File: config.mk
export PLATFORM = asap7
export DESIGN_NAME = logic_op_sequencer
export DESIGN_NICKNAME = d
export VERILOG_FILES = /design/src/rtl/logic_op_sequencer.sv
export SDC_FILE = /design/constraint.sdc
export NUM_CORES = 1
export LEC_CHECK = 0
export BUFFER_PORTS_ARGS = -buffer_cell BUFx3_ASAP7_75t_R
export CAP_MARGIN = 10
export CORE_ASPECT_RATIO = 0.5
export CORE_UTILIZATION = 44
export CORNER = TC
export DETAILED_ROUTE_END_ITERATION = 16
export SLEW_MARGIN = 20
export SYNTH_ARGS = -nofsm -noshare
export SYNTH_HDL_FRONTEND = slang
export SYNTH_SLANG_ARGS = --single-unit
export TNS_END_PERCENT = 10
File: constraint.sdc
# times in ps, capacitances in fF
create_clock -name clk -period 401 [get_ports clk]
set_clock_uncertainty 15 [all_clocks]
set_input_delay 60.15 -clock clk [delete_from_list [all_inputs] [get_ports clk]]
set_output_delay 60.15 -clock clk [all_outputs]
set_load 1 [all_outputs]
File: src/rtl/logic_op_sequencer.sv
// Command FIFO + hold sequencer feeding the 4-bit logical unit's operand/selector inputs.
// Optional replay mode enabled by defining LOGIC_SEQ_LOOP_EN (adds the `loop` input).
module logic_op_sequencer #(
    parameter int unsigned DEPTH  = 4,
    parameter int unsigned HOLD_W = 4
) (
    input  logic                   clk,
    input  logic                   reset,
    input  logic                   in_valid,
    output logic                   in_ready,
    input  logic [3:0]             in_op1,
    input  logic [3:0]             in_op2,
    input  logic [1:0]             in_sel,
    input  logic [HOLD_W-1:0]      in_hold,
`ifdef LOGIC_SEQ_LOOP_EN
    input  logic                   loop,
`endif
    output logic [3:0]             op1,
    output logic [3:0]             op2,
    output logic [1:0]             sel,
    output logic                   issue,
    output logic                   busy,
    output logic [$clog2(DEPTH):0] level
);

    localparam int unsigned AW = $clog2(DEPTH);
    localparam int unsigned LW = AW + 1;

    typedef struct packed {
        logic [3:0]        op1;
        logic [3:0]        op2;
        logic [1:0]        sel;
        logic [HOLD_W-1:0] hold;
    } cmd_t;

    typedef enum logic {
        IDLE = 1'b0,
        HOLD = 1'b1
    } state_e;

    state_e            state_q, state_d;
    cmd_t              fifo_q [DEPTH];
    cmd_t              fifo_d [DEPTH];
    logic [AW-1:0]     rd_ptr_q, rd_ptr_d;
    logic [AW-1:0]     wr_ptr_q, wr_ptr_d;
    logic [LW-1:0]     level_q, level_d;
    logic [HOLD_W-1:0] hold_cnt_q, hold_cnt_d;
    logic [3:0]        op1_q, op1_d;
    logic [3:0]        op2_q, op2_d;
    logic [1:0]        sel_q, sel_d;
    logic              issue_q, issue_d;
    logic              busy_q, busy_d;
    logic              in_ready_q, in_ready_d;

    cmd_t              head;
    logic              push;
    logic              pop;
    logic              recycle;
    logic [AW-1:0]     wr_idx;

    // Next-state: FIFO bookkeeping, hold countdown and issue of the head entry
    always_comb begin
        state_d    = state_q;
        fifo_d     = fifo_q;
        rd_ptr_d   = rd_ptr_q;
        wr_ptr_d   = wr_ptr_q;
        level_d    = level_q;
        hold_cnt_d = hold_cnt_q;
        op1_d      = op1_q;
        op2_d      = op2_q;
        sel_d      = sel_q;
        issue_d    = 1'b0;
        head       = fifo_q[rd_ptr_q];
        push       = in_valid && in_ready_q;
        pop        = 1'b0;
        recycle    = 1'b0;
        wr_idx     = wr_ptr_q;

        case (state_q)
            IDLE: begin
                pop = (level_q != '0);
            end
            HOLD: begin
                if (hold_cnt_q != '0) begin
                    hold_cnt_d = hold_cnt_q - HOLD_W'(1);
                end else if (level_q != '0) begin
                    pop = 1'b1;
                end else begin
                    state_d = IDLE;
                end
            end
            default: state_d = IDLE;
        endcase

        if (pop) begin
            op1_d      = head.op1;
            op2_d      = head.op2;
            sel_d      = head.sel;
            hold_cnt_d = head.hold;
            issue_d    = 1'b1;
            state_d    = HOLD;
            rd_ptr_d   = rd_ptr_q + AW'(1);
        end

`ifdef LOGIC_SEQ_LOOP_EN
        recycle = pop && loop;
`endif

        // External push lands first so a fresh command follows the one just issued
        if (push) begin
            fifo_d[wr_idx] = '{op1: in_op1, op2: in_op2, sel: in_sel, hold: in_hold};
            wr_idx         = wr_idx + AW'(1);
        end
        if (recycle) begin
            fifo_d[wr_idx] = head;
            wr_idx         = wr_idx + AW'(1);
        end
        wr_ptr_d = wr_idx;

        level_d    = level_q + LW'(push) - LW'(pop && !recycle);
        busy_d     = (state_d == HOLD);
        in_ready_d = (level_d != LW'(DEPTH));
    end

    // Control and output registers
    always_ff @(posedge clk) begin
        if (reset) begin
            state_q    <= IDLE;
            rd_ptr_q   <= '0;
            wr_ptr_q   <= '0;
            level_q    <= '0;
            hold_cnt_q <= '0;
            op1_q      <= '0;
            op2_q      <= '0;
            sel_q      <= '0;
            issue_q    <= 1'b0;
            busy_q     <= 1'b0;
            in_ready_q <= 1'b1;
        end else begin
            state_q    <= state_d;
            rd_ptr_q   <= rd_ptr_d;
            wr_ptr_q   <= wr_ptr_d;
            level_q    <= level_d;
            hold_cnt_q <= hold_cnt_d;
            op1_q      <= op1_d;
            op2_q      <= op2_d;
            sel_q      <= sel_d;
            issue_q    <= issue_d;
            busy_q     <= busy_d;
            in_ready_q <= in_ready_d;
        end
    end

    // Storage needs no reset; occupancy is governed by the pointers and level
    always_ff @(posedge clk) begin
        fifo_q <= fifo_d;
    end

    assign op1      = op1_q;
    assign op2      = op2_q;
    assign sel      = sel_q;
    assign issue    = issue_q;
    assign busy     = busy_q;
    assign level    = level_q;
    assign in_ready = in_ready_q;

endmodule

# ---- After elaboration in Yosys (flattened, before gate mapping)
# Cells that the tools add are included.
# Widths: inputs -> output; s select.
dict set report totals {
  elab_cells 61
  in_bits 17
  register_bits 80
}
dict set report classes {
  reduce_logical 7
  n_mux 16
  order_cmp 3
  n_addsub 5
  n_bitwise 3
  n_eq_ne 1
}
# cell n
set op_table {}
lappend op_table {{$bwmux 56} 1}
lappend op_table {{$mux 14} 3}
lappend op_table {{$bmux 14 s2} 1}
lappend op_table {{$demux 14 s2} 1}
lappend op_table {{$mux 4} 3}
lappend op_table {{$ge 3x3->1 const B} 2}
lappend op_table {{$mux 1} 6}
lappend op_table {{$not 2->3} 2}
lappend op_table {{$add 2x1->2 const B} 2}
lappend op_table {{$reduce_bool 2->1} 2}
lappend op_table {{$reduce_bool 4->1} 1}
lappend op_table {{$sub 4x1->4 const B} 1}
lappend op_table {{$add 3x1->3} 1}
lappend op_table {{$lt 3x1->1 const B} 1}
lappend op_table {{$ne 3x3->1 const B} 1}
lappend op_table {{$reduce_bool 3->1} 1}
lappend op_table {{$sub 3x1->3} 1}
lappend op_table {{$logic_and 1x1->1} 2}
lappend op_table {{$pmux 1 s2} 1}
lappend op_table {{$reduce_and 2->1} 1}
lappend op_table {{$not 1->1} 1}

# ---- Longest topological paths before layout
# Gate-level depths: netlist of run 1.
dict set report depth {
  ltp_word 6
  depth_mapped 8
  mapped_depth_nobuf 8
}

# ---- Worst setup path before layout of run 1
# OpenSTA, ideal clock, no wires.
dict set report synth_path {
  path_type {flip-flop to flip-flop}
  startpoint {register level_q[1], in the netlist level[1]}
  endpoint {register in_ready_q, in the netlist in_ready}
  required_time_ps 378.6
  arrival_ps 333.3
  stages_incl_launch_ff 9
  path_buffers 1
  period_less_slack_ps 355.7
  setup_slack_ps 45.3
  path_cell_list {DFFHQNx1 NAND3x2 OAI21x1 BUFx6f OR2x2 FAx1 XNOR2x2 XNOR2x2 OR5x1}
}
dict set report synth_via {
  elab_chain_len 6
}
# item line
set synth_lines {}
lappend synth_lines {{start, declared} 46} ;# logic [LW-1:0] level_q, level_d;
lappend synth_lines {{start signal, assigned} 143} ;# level_q <= level_d;
lappend synth_lines {{$reduce_bool 3->1} {81, 86}}
lappend synth_lines {{$mux 1} 86} ;# end else if (level_q != '0) begin
lappend synth_lines {{$mux 1} 84} ;# if (hold_cnt_q != '0) begin
lappend synth_lines {{$pmux 1 s2} 79} ;# case (state_q)
lappend synth_lines {{$sub 3x1->3 (*)} 120} ;# level_d = level_q + LW'(push) - LW'(pop && !recycle);
lappend synth_lines {{$ne 3x3->1 (*)} 122} ;# in_ready_d = (level_d != LW'(DEPTH));
lappend synth_lines {{end signal, assigned} 150} ;# in_ready_q <= in_ready_d;
lappend synth_lines {{end, declared} 53} ;# logic in_ready_q, in_ready_d;
# Mark *: on every way between the ends. The rest lies on a longest branch, timed or not.
# A chain may end at the register's enable or synchronous reset.

# ---- Worst setup path after layout of run 1
dict set report layout_path {
  startpoint {register hold_cnt_q[0]}
  endpoint {register in_ready_q, in the netlist in_ready}
}
dict set report layout_via {
  elab_chain_len 5
}
# item line
set layout_lines {}
lappend layout_lines {{start, declared} 47} ;# logic [HOLD_W-1:0] hold_cnt_q, hold_cnt_d;
lappend layout_lines {{start signal, assigned} 144} ;# hold_cnt_q <= hold_cnt_d;
lappend layout_lines {{$reduce_bool 4->1} 84}
lappend layout_lines {{$mux 1} 84}
lappend layout_lines {{$pmux 1 s2} 79}
lappend layout_lines {{$sub 3x1->3} 120}
lappend layout_lines {{$ne 3x3->1} 122}
# No other way between the ends.

==> results.cfg, run 1 <==
[outcome]
status = complete, no violations

[final_layout]
n_fill_cell = 597
postLayoutCellArea_um2 = 57.5
drive_above_1_share = 0.389
insertedDiodeCount = 0
multiInputGateArea_um2 = 24.5
nets = 453
areaGrowthSynthToFinish_pct = 9.12
ff_latch_area_um2 = 23.3

[worst_setup_path]
regToRegSetupSlack_ps = 46
cpPeakStageDelay_ps = 68
critical_path_class = reg2reg
cp_data_arrival_time_ps = 397
crit_path_cell_trace = AND4x2 -> NOR2x1 -> XNOR2x2 -> AND2x2 -> FAx1 -> XNOR2x2 -> XNOR2x2 -> OR5x1
crit_buf_inv = 0
r2r_cells = 8
endpoint_kind = flop
start_kind = flop
crit_path_top_delay_cell = DFFHQNx1
endpoint = in_ready
cp.required_ps = 444
crit_family = simple AND/OR/NAND/NOR gates
crit_top_cell = XNOR2x2
rr_endpoint = in_ready
worstPathMaxFanout = 5
reg2reg_from = hold_cnt_q[0]
cp-startpoint = hold_cnt_q[0]
path_depth = 8

[clocking]
cts_buffers = 9
cts_tree = built
cts_sinks = 80
clk_path_buf_depth = 2
root_buffer = BUFx4
cts-resized-gates = 0
clock_latency_ps = 63
clk_pin_slew_ps = 24
cts.htree.levels = 3

[global_route]
grt_pass1_vias = 3323
grt_max_degree = 30
grt_pass1_wl_um = 1530
grt-ovfl-total = 0
grt_usage = 0.0696

[timing]
max_freq_mhz = 2820
rsz0062_at_grt = false
period_share = 0.884
setup_violations = 0
tns_ps = 0
timing_max_transition_violations_final = 0
slew_headroom = 0.497
hold_violations = 0
worst_slew_pin_slew_ps = 161
setup_slack_ps = 46.4
period_needed_ps = 355

[floorplanning]
ios = 33
die_y_um = 9.74
die_area_um2 = 170
rows = 28
die_x_um = 17.5
core_area_um2 = 117
start_util = 0.452

[detailed_routing]
wl_per_cell_um = 1.88
drt-initial-drc-count = 69
num_vias = 3452
routed_via_density = 6.96
antenna_left = 0
drc = 0
first_pass_iters = 2
wirelength_um = 930

[min_path]
hp-class = in2reg

[run]
maxCapViolCount = 0

[yosys]
synthTopCellsByArea = DFFHQNx1 (44%), NAND2x1 (12%), OA21x2 (9.5%)
yosysWarnings = 1
syn_inst = 405
yosys.area.top_type = DFFHQNx1
ys_ff_latch = 80
synth_cell_types = 30
seq_area_frac_synth = 0.442
yosysTopAreaCellShare = 0.442
postSynthAreaPerCell_um2 = 0.130
synth-async-reset-ratio = 0
syn_nets = 423
synth_area_um2 = 52.7
ys.flop_type = DFFHQNx1

[place]
routabilityCongestion = 0.533
io_buffer_count = 32
pre_cts_ws_ps = 52.1
placed_area_um2 = 55.4
dp_hpwl_um = 587

[pwr]
p_total_w = 0.00119
leakage_nw = 47.8
ir_drop_uv = 5690
powerDensity_nw_per_um2 = 20600
## synthesized netlist by cell type (all sizes together), types with 2 or more instances
| cell | n |
|---|---|
| AO21 | 17 |
| BUF | 27 |
| OR4 | 6 |
| AND2 | 6 |
| OA21 | 49 |
| AND4 | 3 |
| DFFHQN | 80 |
| AND3 | 3 |
| NAND2 | 70 |
| XNOR2 | 5 |
| OAI21 | 3 |
| INV | 53 |
| NOR2 | 22 |
| OR2 | 2 |
| OA211 | 40 |
| OR3 | 13 |
## logic make-up after synthesis
kind of cell	Yosys count	synth area share
adder cells (fa/ha/maj)	1	0.00387
AO/OA/AOI/OAI	112	0.226
XOR/XNOR	5	0.0152
AND/OR/NAND/NOR	127	0.219
flip-flops	80	0.442
buffers and inverters	80	0.0929
## final cells by class
cell class | count | area share
flip-flops and latches | 80 | 0.406
repair buffers | 46 | 0.0694
multi-input cells | 245 | 0.426
inverters | 53 | 0.0405
clock buffers | 15 | 0.0289
well taps | 56 | 0.0284
clock inverters | 1 | 0.00127
## power breakdown
part	switching [W]	leakage (nW)	internal [W]
Sequential	0.0000927	18.2	0.000436
Combinational	0.000212	27.5	0.000294
Clock	0.0000783	2.07	0.0000723
## metrics by stage
stage	hold WS [ps]	instances	utilization
2_1_floorplan	49.3	405	-
3_5_place_dp	50.3	474	0.474
4_1_cts	0.746	491	0.490
5_1_grt	0.117	496	0.493
6_report	2.66	496	0.493
3_3_place_gp	50.5	474	0.474
## metal layers
metal | wire length, um | GRT usage | up-vias | share of wire
M1 | - | - | 1388 | -
M2 | 390 | 0.154 | 1904 | 0.42
M3 | 448 | 0.137 | 134 | 0.48
M4 | 63 | 0.0264 | 26 | 0.068
M5 | 27 | 0.0205 | 0 | 0.029
M6 | 0 | 0 | 0 | 0
M7 | 0 | 0 | - | 0
## flip-flops by register name (all words and copies together) (netlist names)
signal and cells:
fifo_q 56, op2 4, wr_ptr_q 2, op1 4, sel 2, busy 1
rd_ptr_q 2, issue 1, in_ready 1, level 3, hold_cnt_q 4
## cells in the final DEF (no fill, tap or decap), types with 2 or more instances in the layout
cell      count
DFFHQNx1     79
NAND2x1      70
INVx1        52
OA21x2       49
OA211x2      40
BUFx3        39
NOR2x1       22
AO21x1       17
OR3x1        13
BUFx4         9
BUFx2         7
AND2x2        6
XNOR2x2       5
OR4x1         4
BUFx4f        4
OAI21x1       3
AND3x1        3
AND4x2        2
OR4x2         2
## worst min path at each step
stage | end | cells after the start | startpoint | slack [ps]
4_1_cts | fifo_q[42] | 2 | in_hold[0] | 0.7
6_report | fifo_q[46] | 2 | in_sel[0] | 3
3_5_place_dp | fifo_q[8] | 2 | fifo_q[8] | 50
5_1_grt | fifo_q[43] | 2 | in_hold[1] | 0.1
3_3_place_gp | fifo_q[5] | 2 | fifo_q[5] | 50
2_1_floorplan | fifo_q[0] | 2 | fifo_q[0] | 49
## timing repair
| item | 4_1_cts | 5_1_grt |
|---|---|---|
| hold endpoints to repair | 3 | 5 |
| setup buffers | 0 | 0 |
| hold buffers | 1 | 5 |
## worst register-to-register path, stage delays in order (launching register included)
cell and delay [ps]:
DFFHQNx1 68, AND4x2 50, NOR2x1 24, XNOR2x2 36
AND2x2 21, FAx1 18, XNOR2x2 35, XNOR2x2 37
OR5x1 47
Power figures use the tool's default switching activity.
==> run 2, diff against run 1 <==
--- a/config.mk
+++ b/config.mk
@@ -10,6 +10,7 @@
 export CORE_ASPECT_RATIO = 0.5
 export CORE_UTILIZATION = 44
 export CORNER = TC
+export CTS_BUF_LIST = BUFx2_ASAP7_75t_R BUFx4_ASAP7_75t_R BUFx8_ASAP7_75t_R
 export DETAILED_ROUTE_END_ITERATION = 16
 export SLEW_MARGIN = 20
 export SYNTH_ARGS = -nofsm -noshare
==> results.cfg, run 2 (synthesized netlist as in run 1, its figures left out) <==
[timing]
period_share = 0.884
timing_max_transition_violations_final = 0
rsz0062_at_grt = false
max_freq_mhz = 2820
period_needed_ps = 354
worst_slew_pin_slew_ps = 162
tns_ps = 0
slew_headroom = 0.494
setup_violations = 0
hold_violations = 0

[clocking]
hold_buffers = 3
cts_tree = built
cts-resized-gates = 0
clk_path_buf_depth = 2
cts_setup_buffers = 0
clk_pin_slew_ps = 24
cts.htree.levels = 3
cts_buffers = 9
root_buffer = BUFx4
cts_sinks = 80
clock_latency_ps = 63

[final_layout]
drive_above_1_share = 0.389
regMostFlops = fifo_q
final_cells = 496
largest_register_ffs = 56
areaGrowthSynthToFinish_pct = 9.29
layout_commonest_cell = DFFHQNx1
nets = 453
postLayoutCellArea_um2 = 57.6
final_cell_mix = DFFHQNx1 (79), NAND2x1 (70), INVx1 (52), OA21x2 (49), OA211x2 (40)
insertedDiodeCount = 0

[pwr]
sw_frac_of_total = 0.322
p_seq_frac = 0.444
comb_power_share = 0.426
leakage_nw = 47.9
p_int_w = 0.000807
ir_drop_uv = 5720
p_sw_w = 0.000383
p_total_w = 0.00119
clkPwrFrac = 0.130
powerDensity_nw_per_um2 = 20600

[floorplanning]
die_y_um = 9.74
ios = 33
start_util = 0.452
core_area_um2 = 117
die_area_um2 = 170
rows = 28
die_x_um = 17.5

[min_path]
worstHoldStart = in_hold[0]
whs_path_depth = 2
worstHoldEndpoint = fifo_q[42]
hp-class = in2reg

[detailed_routing]
wl_per_cell_um = 1.88
first_pass_iters = 2
drt-initial-drc-count = 77
wirelength_um = 932
antenna_left = 0
routed_via_density = 6.89
drc = 0
num_vias = 3416

[worst_setup_path]
r2r_cells = 8
crit_path_top_delay_cell = DFFHQNx1
cp.required_ps = 443
cpPeakStageDelay_ps = 68
worstPathMaxFanout = 5
regToRegSetupSlack_ps = 47
critical_path_class = reg2reg
cp_data_arrival_time_ps = 397
rr_endpoint = in_ready
start_kind = flop
reg2reg_from = hold_cnt_q[0]
crit_path_cell_trace = AND4x2 -> NOR2x1 -> XNOR2x2 -> AND2x2 -> FAx1 -> XNOR2x2 -> XNOR2x2 -> OR5x1
crit_top_cell = XNOR2x2
endpoint_kind = flop

[run]
maxCapViolCount = 0

[global_route]
grt_pass1_wl_um = 1530
grt_usage = 0.0698
grt_pass1_vias = 3326
grt_max_degree = 30
grt-ovfl-total = 0

[place]
placed_area_um2 = 55.4
dp_hpwl_um = 587
routabilityCongestion = 0.533
dp_cells = 474
io_buffer_count = 32

[outcome]
status = complete, no violations
## run 2: cell types whose count changed in the layout (fill, tap and decap cells not counted)
cell    previous run  this run
INVx2              1         2
BUFx8              0         4
BUFx10             1         0
BUFx4f             4         0
## run 2: power by group through the flow
stage / clock [W] / combinational, W / sequential, W
4_1_cts: 0.000158 / 0.000508 / 0.000529
5_1_grt: 0.000164 / 0.000533 / 0.000537
6_report: 0.000155 / 0.000506 / 0.000529
2_1_floorplan: 0 / 0.000466 / 0.000521
3_5_place_dp: 0 / 0.000504 / 0.000541
3_3_place_gp: 0 / 0.000498 / 0.000538
## run 2: metrics by stage
stage / util / setup slack, ps / hold WS (ps)
4_1_cts: 0.492 / 47.6 / 0.345
3_5_place_dp: 0.474 / 52.1 / 50.3
2_1_floorplan: - / 45.3 / 49.3
6_report: 0.494 / 46.7 / 2.90
3_3_place_gp: 0.474 / 56.1 / 50.5
5_1_grt: 0.494 / 37.4 / 0.167
## run 2: worst max-delay path by stage
stage,startpoint,end,slack [ps],cells past startpoint
2_1_floorplan,level[1],in_ready,45,8
3_3_place_gp,hold_cnt_q[0],in_ready,56,8
6_report,hold_cnt_q[0],in_ready,47,8
5_1_grt,hold_cnt_q[0],in_ready,37,8
3_5_place_dp,hold_cnt_q[0],in_ready,52,8
4_1_cts,hold_cnt_q[0],in_ready,48,8
## run 2: critical path: cells and delay by family, from the launching register on
kind / cells / cell delay, ps
flops: 1 / 68
fa+ha+maj: 1 / 18
xor+xnor: 3 / 107
simple gates: 4 / 140
## run 2: cell type report
type,count,area (um2)
repair buffers,46,3.99
flip-flops and latches,80,23.3
well taps,56,1.63
inverters,53,2.33
multi-input cells,245,24.5
clock buffers,14,1.69
fillers,596,59.1
clock inverters,2,0.131
## run 2: per-layer routing
metal	GRT usage	wire length [um]
M7	0	0
M6	0	0
M5	0.0200	26
M4	0.0271	63
M3	0.138	450
M2	0.154	391
==> run 3, diff against run 2 <==
--- a/config.mk
+++ b/config.mk
@@ -8,9 +8,9 @@
 export BUFFER_PORTS_ARGS = -buffer_cell BUFx3_ASAP7_75t_R
 export CAP_MARGIN = 10
 export CORE_ASPECT_RATIO = 0.5
-export CORE_UTILIZATION = 44
+export CORE_UTILIZATION = 42
 export CORNER = TC
-export CTS_BUF_LIST = BUFx2_ASAP7_75t_R BUFx4_ASAP7_75t_R BUFx8_ASAP7_75t_R
+export CTS_BUF_LIST = BUFx8_ASAP7_75t_R
 export DETAILED_ROUTE_END_ITERATION = 16
 export SLEW_MARGIN = 20
 export SYNTH_ARGS = -nofsm -noshare
==> constraint.sdc (replaced) <==
# times in ps, capacitances in fF
create_clock -name clk -period 401 [get_ports clk]
set_clock_uncertainty 15 [all_clocks]
set_input_delay 80.2 -clock clk [delete_from_list [all_inputs] [get_ports clk]]
set_output_delay 80.2 -clock clk [all_outputs]
set_load 1 [all_outputs]
==> results.cfg, run 3 (synthesized netlist as in run 1, its figures left out) <==
[outcome]
status = complete, no violations

[detailed_routing]
drt-initial-drc-count = 61
wirelength_um = 927
num_vias = 3461
routed_via_density = 7.03
wl_per_cell_um = 1.88
wl_m2_um = 404
highest_layer = M5
antenna_left = 0
first_pass_iters = 2
drc = 0
wl_m3_um = 418
dr_wl_m4_um = 81

[clocking]
hold_buffers = 0
clock_latency_ps = 54
cts.htree.levels = 3
clk_path_buf_depth = 2
root_buffer = BUFx8
clk_pin_slew_ps = 16
cts_tree = built
cts_buffers = 9
cts_setup_buffers = 0
cts-resized-gates = 0
cts_sinks = 80

[global_route]
grt-ovfl-total = 0
grt_max_degree = 48
grt_pass1_vias = 3237
grt_usage = 0.0667
grt_pass1_wl_um = 1510

[floorplanning]
rows = 29
die_x_um = 17.8
die_area_um2 = 177
die_y_um = 9.92
start_util = 0.427
core_area_um2 = 123
ios = 33

[place]
dp_hpwl_um = 597
routabilityCongestion = 0.533
placed_area_um2 = 55.4
io_buffer_count = 32

[timing]
slew_headroom = 0.672
timing_max_transition_violations_final = 0
worst_slew_pin_slew_ps = 105
hold_ws_ps = 30.5
setup_violations = 0
period_share = 0.884
tns_ps = 0
max_freq_mhz = 2820
rsz0062_at_grt = false
period_needed_ps = 354
hold_violations = 0

[pwr]
powerDensity_nw_per_um2 = 20900
p_total_w = 0.00120
leakage_nw = 47.9
ir_drop_uv = 5690

[run]
maxCapViolCount = 0

[final_layout]
final_cell_mix = DFFHQNx1 (79), NAND2x1 (70), INVx1 (53), OA21x2 (49), OA211x2 (40)
multiInputGateArea_um2 = 24.5
ff_latch_area_um2 = 23.3
n_fill_cell = 600
largest_register_ffs = 56
insertedDiodeCount = 0
regMostFlops = fifo_q
drive_above_1_share = 0.378
nets = 447
layout_commonest_cell = DFFHQNx1
postLayoutCellArea_um2 = 57.5
areaGrowthSynthToFinish_pct = 8.99

[worst_setup_path]
crit_top_cell = XNOR2x2
crit_path_cell_trace = AND4x2 -> NOR2x1 -> XNOR2x2 -> AND2x2 -> FAx1 -> XNOR2x2 -> XNOR2x2 -> OR5x1
crit_path_top_delay_cell = DFFHQNx1
cpPeakStageDelay_ps = 67
endpoint_kind = flop
cp_data_arrival_time_ps = 387
start_kind = flop
cp.required_ps = 433
critical_path_class = reg2reg
worstPathMaxFanout = 5

[min_path]
hp-class = in2reg
==> run 3: worst max-delay path: cells and delay by family, from the launching register on <==
family | cells | cell delay (ps)
xor gates and xnor gates | 3 | 107
and+or+nand+nor | 4 | 141
adders and majority gates | 1 | 18
DFF | 1 | 67
==> run 3: path summary, 6_finish.rpt <==
check / from / to / slack (ps) / depth (start not counted)
worst max-delay path: hold_cnt_q[0] / in_ready / 47 / 8
worst min-delay path: reset / level[1] / 31 / 2
worst max register to register: hold_cnt_q[0] / in_ready / 47 / 8
worst min register to register: fifo_q[40] / fifo_q[40] / 51 / 2
==> run 3: layout make-up <==
cell class                      count  area share
Inverter                           53      0.0406
Sequential cell                    80       0.406
Timing Repair Buffer               40      0.0619
Multi-Input combinational cell    245       0.426
Clock inverter                      7     0.00812
Tap cell                           58      0.0294
Clock buffer                        9      0.0274
==> run 3: metrics by stage <==
step	util	instances	worst slack, ps
after floorplan	-	405	45.3
after global placement	0.449	476	55.5
after detailed placement	0.449	476	50.2
after CTS	0.466	492	47.3
after global routing	0.466	492	41.4
final	0.466	492	46.7
==> run 3: per-layer routing <==
layer  vias to the layer above  track usage
M3                         169        0.124
M7                           -            0
M6                           0            0
M4                          26       0.0270
M5                           0       0.0186
M2                        1890        0.156
M1                        1376            -
==> run 3: report_power, final <==
| part | total, W | internal, W | leakage, nW | switching (W) |
|---|---|---|---|---|
| clock | 0.000168 | 0.0000820 | 2.61 | 0.0000858 |
| combinational | 0.000508 | 0.000292 | 27.0 | 0.000216 |
| sequential | 0.000527 | 0.000438 | 18.2 | 0.0000884 |
| total | 0.00120 | 0.000812 | 47.9 | 0.000390 |
